<file path="src/rtl/core_pkg.sv">
// Shared core types: load/store kind, load length encodings, writeback FSM states.
package core_pkg;
    localparam int XLEN = 32;
    localparam int NREG = 32;

    typedef enum logic [1:0] {
        NONE  = 2'b00,
        LOAD  = 2'b01,
        STORE = 2'b10
    } ls_e;

    typedef enum logic [2:0] {
        LB  = 3'b000,
        LH  = 3'b001,
        LW  = 3'b010,
        LBU = 3'b100,
        LHU = 3'b101
    } len_e;

    typedef enum logic [1:0] {
        IDLE,
        WAIT_MEM,
        WRITE
    } wb_state_e;

    // Encoding 11 is reserved and behaves like a plain ALU op.
    function automatic ls_e decode_ls(input logic [1:0] ls);
        return (ls == 2'b11) ? NONE : ls_e'(ls);
    endfunction
endpackage

</file>
<file path="src/rtl/wb_stage_load_align.sv">
// load_align: picks the addressed byte/half out of a memory word and extends it.
module load_align
    import core_pkg::*;
#(
    parameter int XLEN = 32
) (
    input  logic [XLEN-1:0] mem_rdata,
    input  logic [1:0]      offset,
    input  logic [2:0]      length,
    output logic [XLEN-1:0] data,
    output logic            misalign
);
    logic [7:0]  w_byte;
    logic [15:0] w_half;

    assign w_byte = mem_rdata[{offset, 3'b000} +: 8];
    assign w_half = mem_rdata[{offset[1], 4'b0000} +: 16];

    always_comb begin
        data     = '0;
        misalign = 1'b0;
        case (length)
            LB:  data = {{(XLEN-8){w_byte[7]}}, w_byte};
            LBU: data = {{(XLEN-8){1'b0}}, w_byte};
            LH: begin
                data     = {{(XLEN-16){w_half[15]}}, w_half};
                misalign = offset[0];
            end
            LHU: begin
                data     = {{(XLEN-16){1'b0}}, w_half};
                misalign = offset[0];
            end
            LW: begin
                data     = mem_rdata;
                misalign = (offset != 2'b00);
            end
            default: misalign = 1'b1;
        endcase
    end
endmodule

</file>
<file path="src/rtl/wb_stage.sv">
// Writeback stage: waits for load data, aligns it and drives the regfile write port.
// Optional WB_FWD_EN adds a bypass port for Decode.
module wb_stage
    import core_pkg::*;
#(
    parameter int XLEN = 32,
    parameter int NREG = 32
) (
    input  logic                     clk,
    input  logic                     rst,
    input  logic                     in_valid,
    output logic                     in_ready,
    input  logic [$clog2(NREG)-1:0]  in_rdAddr,
    input  logic [XLEN-1:0]          in_result,
    input  logic [1:0]               in_LS,
    input  logic [2:0]               in_Length,
    input  logic                     in_regWrite,
    input  logic                     mem_rvalid,
    input  logic [XLEN-1:0]          mem_rdata,
    output logic [$clog2(NREG)-1:0]  rdAddr,
    output logic [XLEN-1:0]          rd,
    output logic                     Load,
    output logic                     misalign,
    output logic [31:0]              retire_cnt
`ifdef WB_FWD_EN
    ,
    output logic                     fwd_valid,
    output logic [$clog2(NREG)-1:0]  fwd_addr,
    output logic [XLEN-1:0]          fwd_data
`endif
);
    localparam int AW = $clog2(NREG);

    wb_state_e       r_state;
    logic [AW-1:0]   r_h_addr;
    logic [1:0]      r_h_off;
    logic [2:0]      r_h_len;
    logic            r_h_we;

    logic            w_accept;
    ls_e             w_in_ls;
    logic [XLEN-1:0] w_al_data;
    logic            w_al_mis;
    logic            w_ret;
    logic            w_ret_we;
    logic            w_ret_mis;
    logic [AW-1:0]   w_ret_addr;
    logic [XLEN-1:0] w_ret_data;

    assign in_ready = (r_state == IDLE) || (r_state == WRITE);
    assign w_accept = in_valid && in_ready;
    assign w_in_ls  = decode_ls(in_LS);

    load_align #(.XLEN(XLEN)) u_align (
        .mem_rdata (mem_rdata),
        .offset    (r_h_off),
        .length    (r_h_len),
        .data      (w_al_data),
        .misalign  (w_al_mis)
    );

    // Retirement happens on the edge that enters WRITE: either a non-load
    // accepted now, or the pending load seeing its data.
    always_comb begin
        w_ret      = 1'b0;
        w_ret_we   = 1'b0;
        w_ret_mis  = 1'b0;
        w_ret_addr = in_rdAddr;
        w_ret_data = in_result;
        if (r_state == WAIT_MEM) begin
            w_ret      = mem_rvalid;
            w_ret_addr = r_h_addr;
            w_ret_data = w_al_data;
            w_ret_mis  = w_al_mis;
            w_ret_we   = r_h_we && !w_al_mis;
        end else begin
            w_ret    = w_accept && (w_in_ls != LOAD);
            w_ret_we = in_regWrite && (w_in_ls != STORE);
        end
        w_ret_we = w_ret && w_ret_we && (w_ret_addr != '0);
    end

    always_ff @(posedge clk) begin
        if (rst) begin
            r_state    <= IDLE;
            r_h_addr   <= '0;
            r_h_off    <= '0;
            r_h_len    <= '0;
            r_h_we     <= 1'b0;
            Load       <= 1'b0;
            misalign   <= 1'b0;
            rdAddr     <= '0;
            rd         <= '0;
            retire_cnt <= '0;
        end else begin
            Load     <= w_ret_we;
            misalign <= w_ret && w_ret_mis;
            if (w_ret)
                retire_cnt <= retire_cnt + 32'd1;
            if (w_ret_we) begin
                rdAddr <= w_ret_addr;
                rd     <= w_ret_data;
            end
            if (w_accept) begin
                r_h_addr <= in_rdAddr;
                r_h_off  <= in_result[1:0];
                r_h_len  <= in_Length;
                r_h_we   <= in_regWrite;
            end
            case (r_state)
                IDLE, WRITE: begin
                    if (w_accept)
                        r_state <= (w_in_ls == LOAD) ? WAIT_MEM : WRITE;
                    else
                        r_state <= IDLE;
                end
                WAIT_MEM: begin
                    if (mem_rvalid)
                        r_state <= WRITE;
                end
                default: r_state <= IDLE;
            endcase
        end
    end

`ifdef WB_FWD_EN
    // While a load is outstanding Decode sees its destination so it can stall.
    assign fwd_valid = Load && (r_state != WAIT_MEM);
    assign fwd_addr  = (r_state == WAIT_MEM) ? r_h_addr : rdAddr;
    assign fwd_data  = rd;
`endif
endmodule

</file>
<file path="config.mk">
export PLATFORM = asap7
export DESIGN_NAME = wb_stage
export DESIGN_NICKNAME = d
export VERILOG_FILES = /design/src/rtl/core_pkg.sv /design/src/rtl/wb_stage_load_align.sv /design/src/rtl/wb_stage.sv
export SDC_FILE = /design/constraint.sdc
export NUM_CORES = 1
export LEC_CHECK = 0
export BUFFER_PORTS_ARGS = -buffer_cell BUFx3_ASAP7_75t_R
export CORE_ASPECT_RATIO = 0.8
export CORE_UTILIZATION = 53
export CORNER = BC
export CTS_CLUSTER_DIAMETER = 40
export DETAILED_ROUTE_END_ITERATION = 8
export PLACE_DENSITY_LB_ADDON = 0.3
export SKIP_CTS_REPAIR_TIMING = 1
export SLEW_MARGIN = 25
export SYNTH_ARGS = -nofsm -noshare
export SYNTH_HDL_FRONTEND = slang
export SYNTH_SLANG_ARGS = --single-unit
</file>
<file path="constraint.sdc">
# times in ps, capacitances in fF
create_clock -name clk -period 260 [get_ports clk]
set_clock_uncertainty 20 [all_clocks]
set_input_delay 13 -clock clk [delete_from_list [all_inputs] [get_ports clk]]
set_output_delay 13 -clock clk [all_outputs]
set_load 2 [all_outputs]
</file>
==> results of run 1 <==
==> cell families after synthesis <==
group / after synthesis
buf+inv: 119
simple gates: 144
flops: 84
compound gates: 151
xor+xnor: 18
==> synthesized netlist by cell type <==
| cell type | instances |
|---|---|
| AND2x2_ASAP7_75t_R | 36 |
| AND2x4_ASAP7_75t_R | 1 |
| AND3x1_ASAP7_75t_R | 13 |
| AND4x1_ASAP7_75t_R | 3 |
| AO21x1_ASAP7_75t_R | 67 |
| AO21x2_ASAP7_75t_R | 1 |
| AO221x1_ASAP7_75t_R | 2 |
| AO222x2_ASAP7_75t_R | 7 |
| AO22x1_ASAP7_75t_R | 1 |
| AO32x1_ASAP7_75t_R | 45 |
| AOI21x1_ASAP7_75t_R | 1 |
| AOI22x1_ASAP7_75t_R | 2 |
| BUFx2_ASAP7_75t_R | 28 |
| BUFx3_ASAP7_75t_R | 6 |
| DFFHQNx1_ASAP7_75t_R | 84 |
| INVx1_ASAP7_75t_R | 85 |
| NAND2x1_ASAP7_75t_R | 22 |
| NAND3x1_ASAP7_75t_R | 1 |
| NOR2x1_ASAP7_75t_R | 5 |
| OA211x2_ASAP7_75t_R | 12 |
| OA21x2_ASAP7_75t_R | 3 |
| OA22x2_ASAP7_75t_R | 1 |
| OA33x2_ASAP7_75t_R | 1 |
| OAI21x1_ASAP7_75t_R | 8 |
| OR2x2_ASAP7_75t_R | 12 |
| OR3x1_ASAP7_75t_R | 28 |
| OR4x1_ASAP7_75t_R | 17 |
| OR5x1_ASAP7_75t_R | 6 |
| XNOR2x1_ASAP7_75t_R | 8 |
| XNOR2x2_ASAP7_75t_R | 10 |
==> worst paths after layout <==
kind                 startpoint   endpoint  slack (ps)  cells past startpoint
hold / removal    mem_rdata[20]     rd[20]         -28                      3
hold reg to reg       rdAddr[2]  rdAddr[2]          24                      2
setup / recovery     r_state[0]     rd[14]           5                      6
setup reg to reg     r_state[0]     rd[14]           5                      6
==> per-stage QoR <==
step,cell area (um2),cells
6_report,90.8,892
5_1_grt,90.8,892
4_1_cts,80.0,743
3_3_place_gp,78.1,728
2_1_floorplan,63.2,516
3_5_place_dp,78.1,728
==> layer usage <==
metal	vias to the layer above	routed length (um)	global-route usage, %
M5	0	129	5.35
M2	3191	588	28.3
M1	2411	-	-
M7	-	0	0
M6	0	0	0
M4	130	280	4.21
M3	597	820	19.3
==> tightest hold or removal path: stages <==
cell                delay [ps]
BUFx3_ASAP7_75t_R           11
AO21x1_ASAP7_75t_R          14
AO32x1_ASAP7_75t_R          17
==> sequential cells by signal (all words and copies together), names as in the netlist <==
name / cells
misalign: 1
r_h_addr: 5
r_h_off: 2
r_h_we: 1
rd: 32
rdAddr: 5
r_state: 2
r_h_len: 3
Load: 1
retire_cnt: 32
==> layout make-up <==
class	count	area, um2	area share, %
multi-input cells	313	32.4	35.7
clock inverters	2	0.175	0.193
well taps	70	2.04	2.25
clock buffers	13	1.69	1.86
inverters	85	3.72	4.09
repair buffers	325	26.3	29.0
flip-flops and latches	84	24.5	27.0
==> report_power, final <==
part / total, W / switching, W / internal (W)
registers: 0.000521 / 0.0000113 / 0.000509
logic: 0.000267 / 0.000113 / 0.000154
clock network: 0.000344 / 0.000174 / 0.000170
==> cells in the final DEF, fill, tap and decap left out, types with 2 or more instances in the layout <==
cell                  synthesis  layout
BUFx4_ASAP7_75t_R             0       9
BUFx3_ASAP7_75t_R             6     175
XNOR2x2_ASAP7_75t_R          10      10
DFFHQNx1_ASAP7_75t_R         84      84
AO21x1_ASAP7_75t_R           67      67
AND4x1_ASAP7_75t_R            3       3
OR5x1_ASAP7_75t_R             6       6
NAND2x1_ASAP7_75t_R          22      22
AOI22x1_ASAP7_75t_R           2       2
BUFx2_ASAP7_75t_R            28     150
BUFx12_ASAP7_75t_R            0       3
OR3x1_ASAP7_75t_R            28      28
OR2x2_ASAP7_75t_R            12      12
INVx1_ASAP7_75t_R            85      85
OR4x1_ASAP7_75t_R            17      17
AO222x2_ASAP7_75t_R           7       7
NOR2x1_ASAP7_75t_R            5       5
AND2x2_ASAP7_75t_R           36      36
AND3x1_ASAP7_75t_R           13      13
OAI21x1_ASAP7_75t_R           8       8
OA21x2_ASAP7_75t_R            3       3
XNOR2x1_ASAP7_75t_R           8       8
AO32x1_ASAP7_75t_R           45      45
OA211x2_ASAP7_75t_R          12      12
==> impl_metrics.xml, run 1 <==
<?xml version="1.0" encoding="UTF-8"?>
<metrics>
  <group name="drt">
    <metric name="routed-via-count" unit="">6329</metric>
    <metric name="route.detailed.vias_per_inst" unit="">7.10</metric>
    <metric name="wl" unit="um">1820</metric>
    <metric name="drc" unit="">0</metric>
    <metric name="ant_nets" unit="">0</metric>
    <metric name="iter_0_drt_violations" unit="">114</metric>
    <metric name="dr.pass1.iters" unit="">4</metric>
    <metric name="wl_per_cell" unit="um">2.04</metric>
  </group>
  <group name="logic_synthesis">
    <metric name="yosys.area_share.simple" unit="%">20.9</metric>
    <metric name="post_synth_xor_area_fraction" unit="%">4.75</metric>
    <metric name="synth_fa_ha_area_share" unit="%">0</metric>
    <metric name="synth_nets" unit="">595</metric>
    <metric name="syn_avg_cell_area" unit="um2">0.122</metric>
    <metric name="synth_sequential_area_ratio" unit="%">38.8</metric>
    <metric name="synthDistinctLibCells" unit="">30</metric>
    <metric name="ys_seq_elements" unit="">84</metric>
    <metric name="fraction_of_the_mapped_netlist_area_in_compound_gates" unit="%">25.6</metric>
    <metric name="synth.top_cells.by_area" unit="">DFFHQNx1_ASAP7_75t_R, AO21x1_ASAP7_75t_R, AO32x1_ASAP7_75t_R</metric>
    <metric name="synthesis.yosys.warnings" unit="">1</metric>
    <metric name="synth_comb_area_leader" unit="">compound AO/OA/AOI/OAI gates</metric>
    <metric name="yosysTopAreaCellShare" unit="%">38.8</metric>
    <metric name="post_synth_instance_area" unit="um2">63.2</metric>
    <metric name="synth_area_leader_cell" unit="">DFFHQNx1_ASAP7_75t_R</metric>
    <metric name="synthCells" unit="">516</metric>
  </group>
  <group name="setup_path">
    <metric name="crit_required" unit="ps">286</metric>
    <metric name="critPathCaptureType" unit="">register</metric>
    <metric name="setup.worst_path.start_class" unit="">register</metric>
    <metric name="critPathSlowestCell" unit="">DFFHQNx1_ASAP7_75t_R</metric>
    <metric name="cpPeakStageDelay" unit="ps">51</metric>
    <metric name="crit_fanout" unit="">37</metric>
    <metric name="arrival" unit="ps">281</metric>
    <metric name="setup.worst_path.class" unit="">register to register</metric>
    <metric name="cp_cell_sequence" unit="">INVx1, AND3x1, AOI22x1, OR3x1, AND2x2, AO32x1</metric>
    <metric name="critPathTopFamily" unit="">simple AND/OR/NAND/NOR gates</metric>
    <metric name="cp_num_buf_inv" unit="">1</metric>
  </group>
  <group name="timing">
    <metric name="fin_setup_tns" unit="ps">0</metric>
    <metric name="maxSlewViolCount" unit="">0</metric>
    <metric name="period_share" unit="%">98.2</metric>
    <metric name="fin_ws" unit="ps">4.62</metric>
    <metric name="fmaxAchievable" unit="GHz">3.92</metric>
    <metric name="worst_hold_slack" unit="ps">-27.9</metric>
    <metric name="final.min_clock_period" unit="ps">255</metric>
    <metric name="max_slew_margin" unit="%">72.0</metric>
    <metric name="setup_viol" unit="">0</metric>
    <metric name="worst_slew_pin_slew" unit="ps">89.7</metric>
    <metric name="hold_viol" unit="">32</metric>
  </group>
  <group name="worst_hold_path">
    <metric name="hold_path_class" unit="">primary input to register</metric>
  </group>
  <group name="placed_design">
    <metric name="portBuffers" unit="">150</metric>
    <metric name="gp_congestion" unit="">0.600</metric>
    <metric name="dp_hpwl" unit="um">1220</metric>
    <metric name="post-place-ws" unit="ps">6.89</metric>
  </group>
  <group name="clock_tree">
    <metric name="tritoncts.num_buffers" unit="">9</metric>
    <metric name="tritoncts" unit="">done</metric>
    <metric name="clk_path_buf_depth" unit="">2</metric>
    <metric name="clkTransAtPathRegs" unit="ps">21</metric>
    <metric name="clkLatencyLatePin" unit="ps">48</metric>
    <metric name="ctsHtreeMaxLevel" unit="">3</metric>
    <metric name="cts.root.buffer_cell" unit="">BUFx4_ASAP7_75t_R</metric>
    <metric name="cts.sink_count" unit="">84</metric>
  </group>
  <group name="outcome">
    <metric name="failed_checks" unit="">hold timing</metric>
    <metric name="run_status" unit="">finished with violations</metric>
  </group>
  <group name="die">
    <metric name="top_level_ports" unit="">151</metric>
    <metric name="fp.dieH" unit="um">11.8</metric>
    <metric name="dieArea" unit="um2">167</metric>
    <metric name="placeableCoreArea" unit="um2">115</metric>
    <metric name="die_x" unit="um">14.2</metric>
    <metric name="core.rowCount" unit="">35</metric>
    <metric name="initial_utilization" unit="%">55.0</metric>
  </group>
  <group name="cells_and_area">
    <metric name="postLayoutCoreUtil" unit="%">79.1</metric>
    <metric name="nFillCells" unit="">534</metric>
    <metric name="drive_gt1_share" unit="%">51.7</metric>
    <metric name="syn2layout_area_growth" unit="%">43.8</metric>
    <metric name="final_net_count" unit="">897</metric>
    <metric name="antenna_cells" unit="">0</metric>
  </group>
  <group name="power">
    <metric name="power_after_layout" unit="W">0.00113</metric>
    <metric name="power_leakage" unit="nW">61.3</metric>
    <metric name="peakVddDrop" unit="uV">4490</metric>
    <metric name="power-per-cell-area" unit="mW/mm2">12500</metric>
  </group>
  <group name="global_route">
    <metric name="globalRoute.totalOverflow" unit="">0</metric>
    <metric name="grt_pass1_vias" unit="">5150</metric>
    <metric name="grt_start_max_net_pins" unit="">42</metric>
    <metric name="grt_util_all_layers" unit="%">11.5</metric>
    <metric name="grt_pass1_wl" unit="um">2470</metric>
  </group>
  <group name="flow_run">
    <metric name="max_cap_violations" unit="">0</metric>
  </group>
</metrics>
Note: power is estimated with default switching activity, not from simulation.
==> run 2: changes to the inputs <==
--- a/config.mk
+++ b/config.mk
@@ -7,8 +7,9 @@
 export LEC_CHECK = 0
 export BUFFER_PORTS_ARGS = -buffer_cell BUFx3_ASAP7_75t_R
 export CORE_ASPECT_RATIO = 0.8
-export CORE_UTILIZATION = 53
+export CORE_UTILIZATION = 49
 export CORNER = BC
+export CTS_BUF_LIST = BUFx8_ASAP7_75t_R
 export CTS_CLUSTER_DIAMETER = 40
 export DETAILED_ROUTE_END_ITERATION = 8
 export PLACE_DENSITY_LB_ADDON = 0.3
==> constraint.sdc (replaced) <==
# times in ps, capacitances in fF
create_clock -name clk -period 206 [get_ports clk]
set_clock_uncertainty 20 [all_clocks]
set_input_delay 10.3 -clock clk [delete_from_list [all_inputs] [get_ports clk]]
set_output_delay 10.3 -clock clk [all_outputs]
set_load 2 [all_outputs]
==> impl_metrics.xml, run 2 (synthesized netlist as in run 1, its figures left out) <==
<?xml version="1.0" encoding="UTF-8"?>
<metrics>
  <group name="cells_and_area">
    <metric name="layout.cell_area.non_filler" unit="um2">98.8</metric>
    <metric name="nFillCells" unit="">534</metric>
    <metric name="antenna_cells" unit="">0</metric>
    <metric name="syn2layout_area_growth" unit="%">56.3</metric>
    <metric name="layout.cells.most_common" unit="">BUFx3_ASAP7_75t_R</metric>
    <metric name="final_net_count" unit="">975</metric>
    <metric name="multi_input_comb_area" unit="um2">33.0</metric>
    <metric name="most-common-layout-cells" unit="">BUFx3_ASAP7_75t_R, BUFx2_ASAP7_75t_R, INVx1_ASAP7_75t_R, DFFHQNx1_ASAP7_75t_R, AO21x1_ASAP7_75t_R</metric>
    <metric name="layout.area.seq" unit="um2">24.6</metric>
    <metric name="layout_top_registers" unit="">rd (32), retire_cnt (32)</metric>
    <metric name="postLayoutCoreUtil" unit="%">78.2</metric>
    <metric name="drive_gt1_share" unit="%">56.8</metric>
  </group>
  <group name="setup_path">
    <metric name="setup.worst_path.class" unit="">register to register</metric>
    <metric name="setup.worst_path.start_class" unit="">register</metric>
    <metric name="crit_required" unit="ps">220</metric>
    <metric name="crit_fanout" unit="">8</metric>
    <metric name="arrival" unit="ps">247</metric>
    <metric name="critPathCaptureType" unit="">register</metric>
  </group>
  <group name="clock_tree">
    <metric name="clkTransAtPathRegs" unit="ps">13</metric>
    <metric name="cts.root.buffer_cell" unit="">BUFx8_ASAP7_75t_R</metric>
    <metric name="tritoncts" unit="">done</metric>
    <metric name="clkLatencyLatePin" unit="ps">42</metric>
    <metric name="tritoncts.num_buffers" unit="">9</metric>
    <metric name="ctsHtreeMaxLevel" unit="">3</metric>
    <metric name="clk_path_buf_depth" unit="">2</metric>
    <metric name="cts.sink_count" unit="">84</metric>
  </group>
  <group name="die">
    <metric name="top_level_ports" unit="">151</metric>
    <metric name="die_x" unit="um">14.7</metric>
    <metric name="fp.dieH" unit="um">12.2</metric>
    <metric name="core.rowCount" unit="">37</metric>
    <metric name="initial_utilization" unit="%">50.0</metric>
    <metric name="placeableCoreArea" unit="um2">126</metric>
    <metric name="dieArea" unit="um2">179</metric>
  </group>
  <group name="global_route">
    <metric name="globalRoute.totalOverflow" unit="">0</metric>
    <metric name="grt_util_all_layers" unit="%">10.9</metric>
    <metric name="grt_pass1_vias" unit="">5448</metric>
    <metric name="grt_start_max_net_pins" unit="">42</metric>
    <metric name="grt_pass1_wl" unit="um">2530</metric>
  </group>
  <group name="power">
    <metric name="power-per-cell-area" unit="mW/mm2">15000</metric>
    <metric name="power_after_layout" unit="W">0.00148</metric>
    <metric name="peakVddDrop" unit="uV">6520</metric>
    <metric name="power_leakage" unit="nW">71.2</metric>
  </group>
  <group name="drt">
    <metric name="iter_0_drt_violations" unit="">206</metric>
    <metric name="ant_nets" unit="">0</metric>
    <metric name="dr.pass1.iters" unit="">4</metric>
    <metric name="wl" unit="um">2040</metric>
    <metric name="drc" unit="">0</metric>
    <metric name="wl_per_cell" unit="um">2.09</metric>
    <metric name="routed-via-count" unit="">6955</metric>
    <metric name="route.detailed.vias_per_inst" unit="">7.13</metric>
  </group>
  <group name="timing">
    <metric name="final.min_clock_period" unit="ps">233</metric>
    <metric name="hold_viol" unit="">0</metric>
    <metric name="rsz0062_at_grt" unit="">true</metric>
    <metric name="period_share" unit="%">113</metric>
    <metric name="setup_viol" unit="">60</metric>
    <metric name="worst_slew_pin_slew" unit="ps">72.1</metric>
    <metric name="fin_ws" unit="ps">-27.0</metric>
    <metric name="fin_setup_tns" unit="ps">-1056</metric>
    <metric name="fmaxAchievable" unit="GHz">4.29</metric>
    <metric name="max_slew_margin" unit="%">77.5</metric>
    <metric name="maxSlewViolCount" unit="">0</metric>
  </group>
  <group name="placed_design">
    <metric name="portBuffers" unit="">150</metric>
    <metric name="post-place-ws" unit="ps">-33.6</metric>
    <metric name="dp_hpwl" unit="um">1260</metric>
    <metric name="post_dp_cell_area" unit="um2">82.5</metric>
    <metric name="gp_congestion" unit="">0.596</metric>
  </group>
  <group name="outcome">
    <metric name="run_status" unit="">finished with violations</metric>
    <metric name="failed_checks" unit="">setup timing</metric>
  </group>
  <group name="flow_run">
    <metric name="max_cap_violations" unit="">0</metric>
  </group>
  <group name="worst_hold_path">
    <metric name="hold_path_class" unit="">primary input to register</metric>
  </group>
</metrics>
-- run 2: cell count changes in the layout (fill, tap and decap cells not counted), sizes merged --
cell | previous run | this run
BUF | 338 | 411
INV | 87 | 92
AO221 | 2 | 3
-- run 2: per-layer routing --
layer,vias to the layer above,routed length [um],global-route usage (%)
M1,2571,-,-
M2,3502,611,24.2
M3,727,1010,20.7
M4,153,291,4.29
M5,2,127,4.58
M6,0,0,0
M7,-,0,0
-- run 2: layout make-up --
type	instances	area share, %
clock buffer	9	1.59
clock inverter	7	0.428
inverter	85	3.81
multi-input combinational	314	33.4
sequential	84	24.9
tap	74	2.19
timing repair buffer	402	33.8
-- run 2: per-stage QoR --
| step | hold WS [ps] | std cells |
|---|---|---|
| 2_1_floorplan | -10.2 | 516 |
| 3_3_place_gp | 3.78 | 774 |
| 3_5_place_dp | 2.95 | 774 |
| 4_1_cts | -42.0 | 790 |
| 5_1_grt | 0.454 | 975 |
| 6_report | 0.328 | 975 |
-- run 2: path summary, 6_finish.rpt --
kind / from / to / slack [ps] / cells after the start
worst max-delay path: retire_cnt[4] / retire_cnt[22] / -27 / 7
worst max register to register: retire_cnt[4] / retire_cnt[22] / -27 / 7
worst min-delay path: in_result[20] / rd[20] / 0.3 / 5
worst min register to register: rd[0] / rd[0] / 24 / 2
-- run 2: worst max-delay path, stage by stage, from the launching register on --
cell	delay (ps)
DFFHQNx1_ASAP7_75t_R	39
OR4x1_ASAP7_75t_R	30
OR5x1_ASAP7_75t_R	27
AO21x2_ASAP7_75t_R	28
BUFx6f_ASAP7_75t_R	18
OR4x1_ASAP7_75t_R	27
XNOR2x2_ASAP7_75t_R	21
AND2x2_ASAP7_75t_R	14
-- run 2: power breakdown --
group | internal (W) | leakage (nW) | switching, W
clock network | 0.000210 | 1.61 | 0.000224
logic | 0.000223 | 55.6 | 0.000161
registers | 0.000648 | 13.9 | 0.0000118
total | 0.00108 | 71.2 | 0.000397
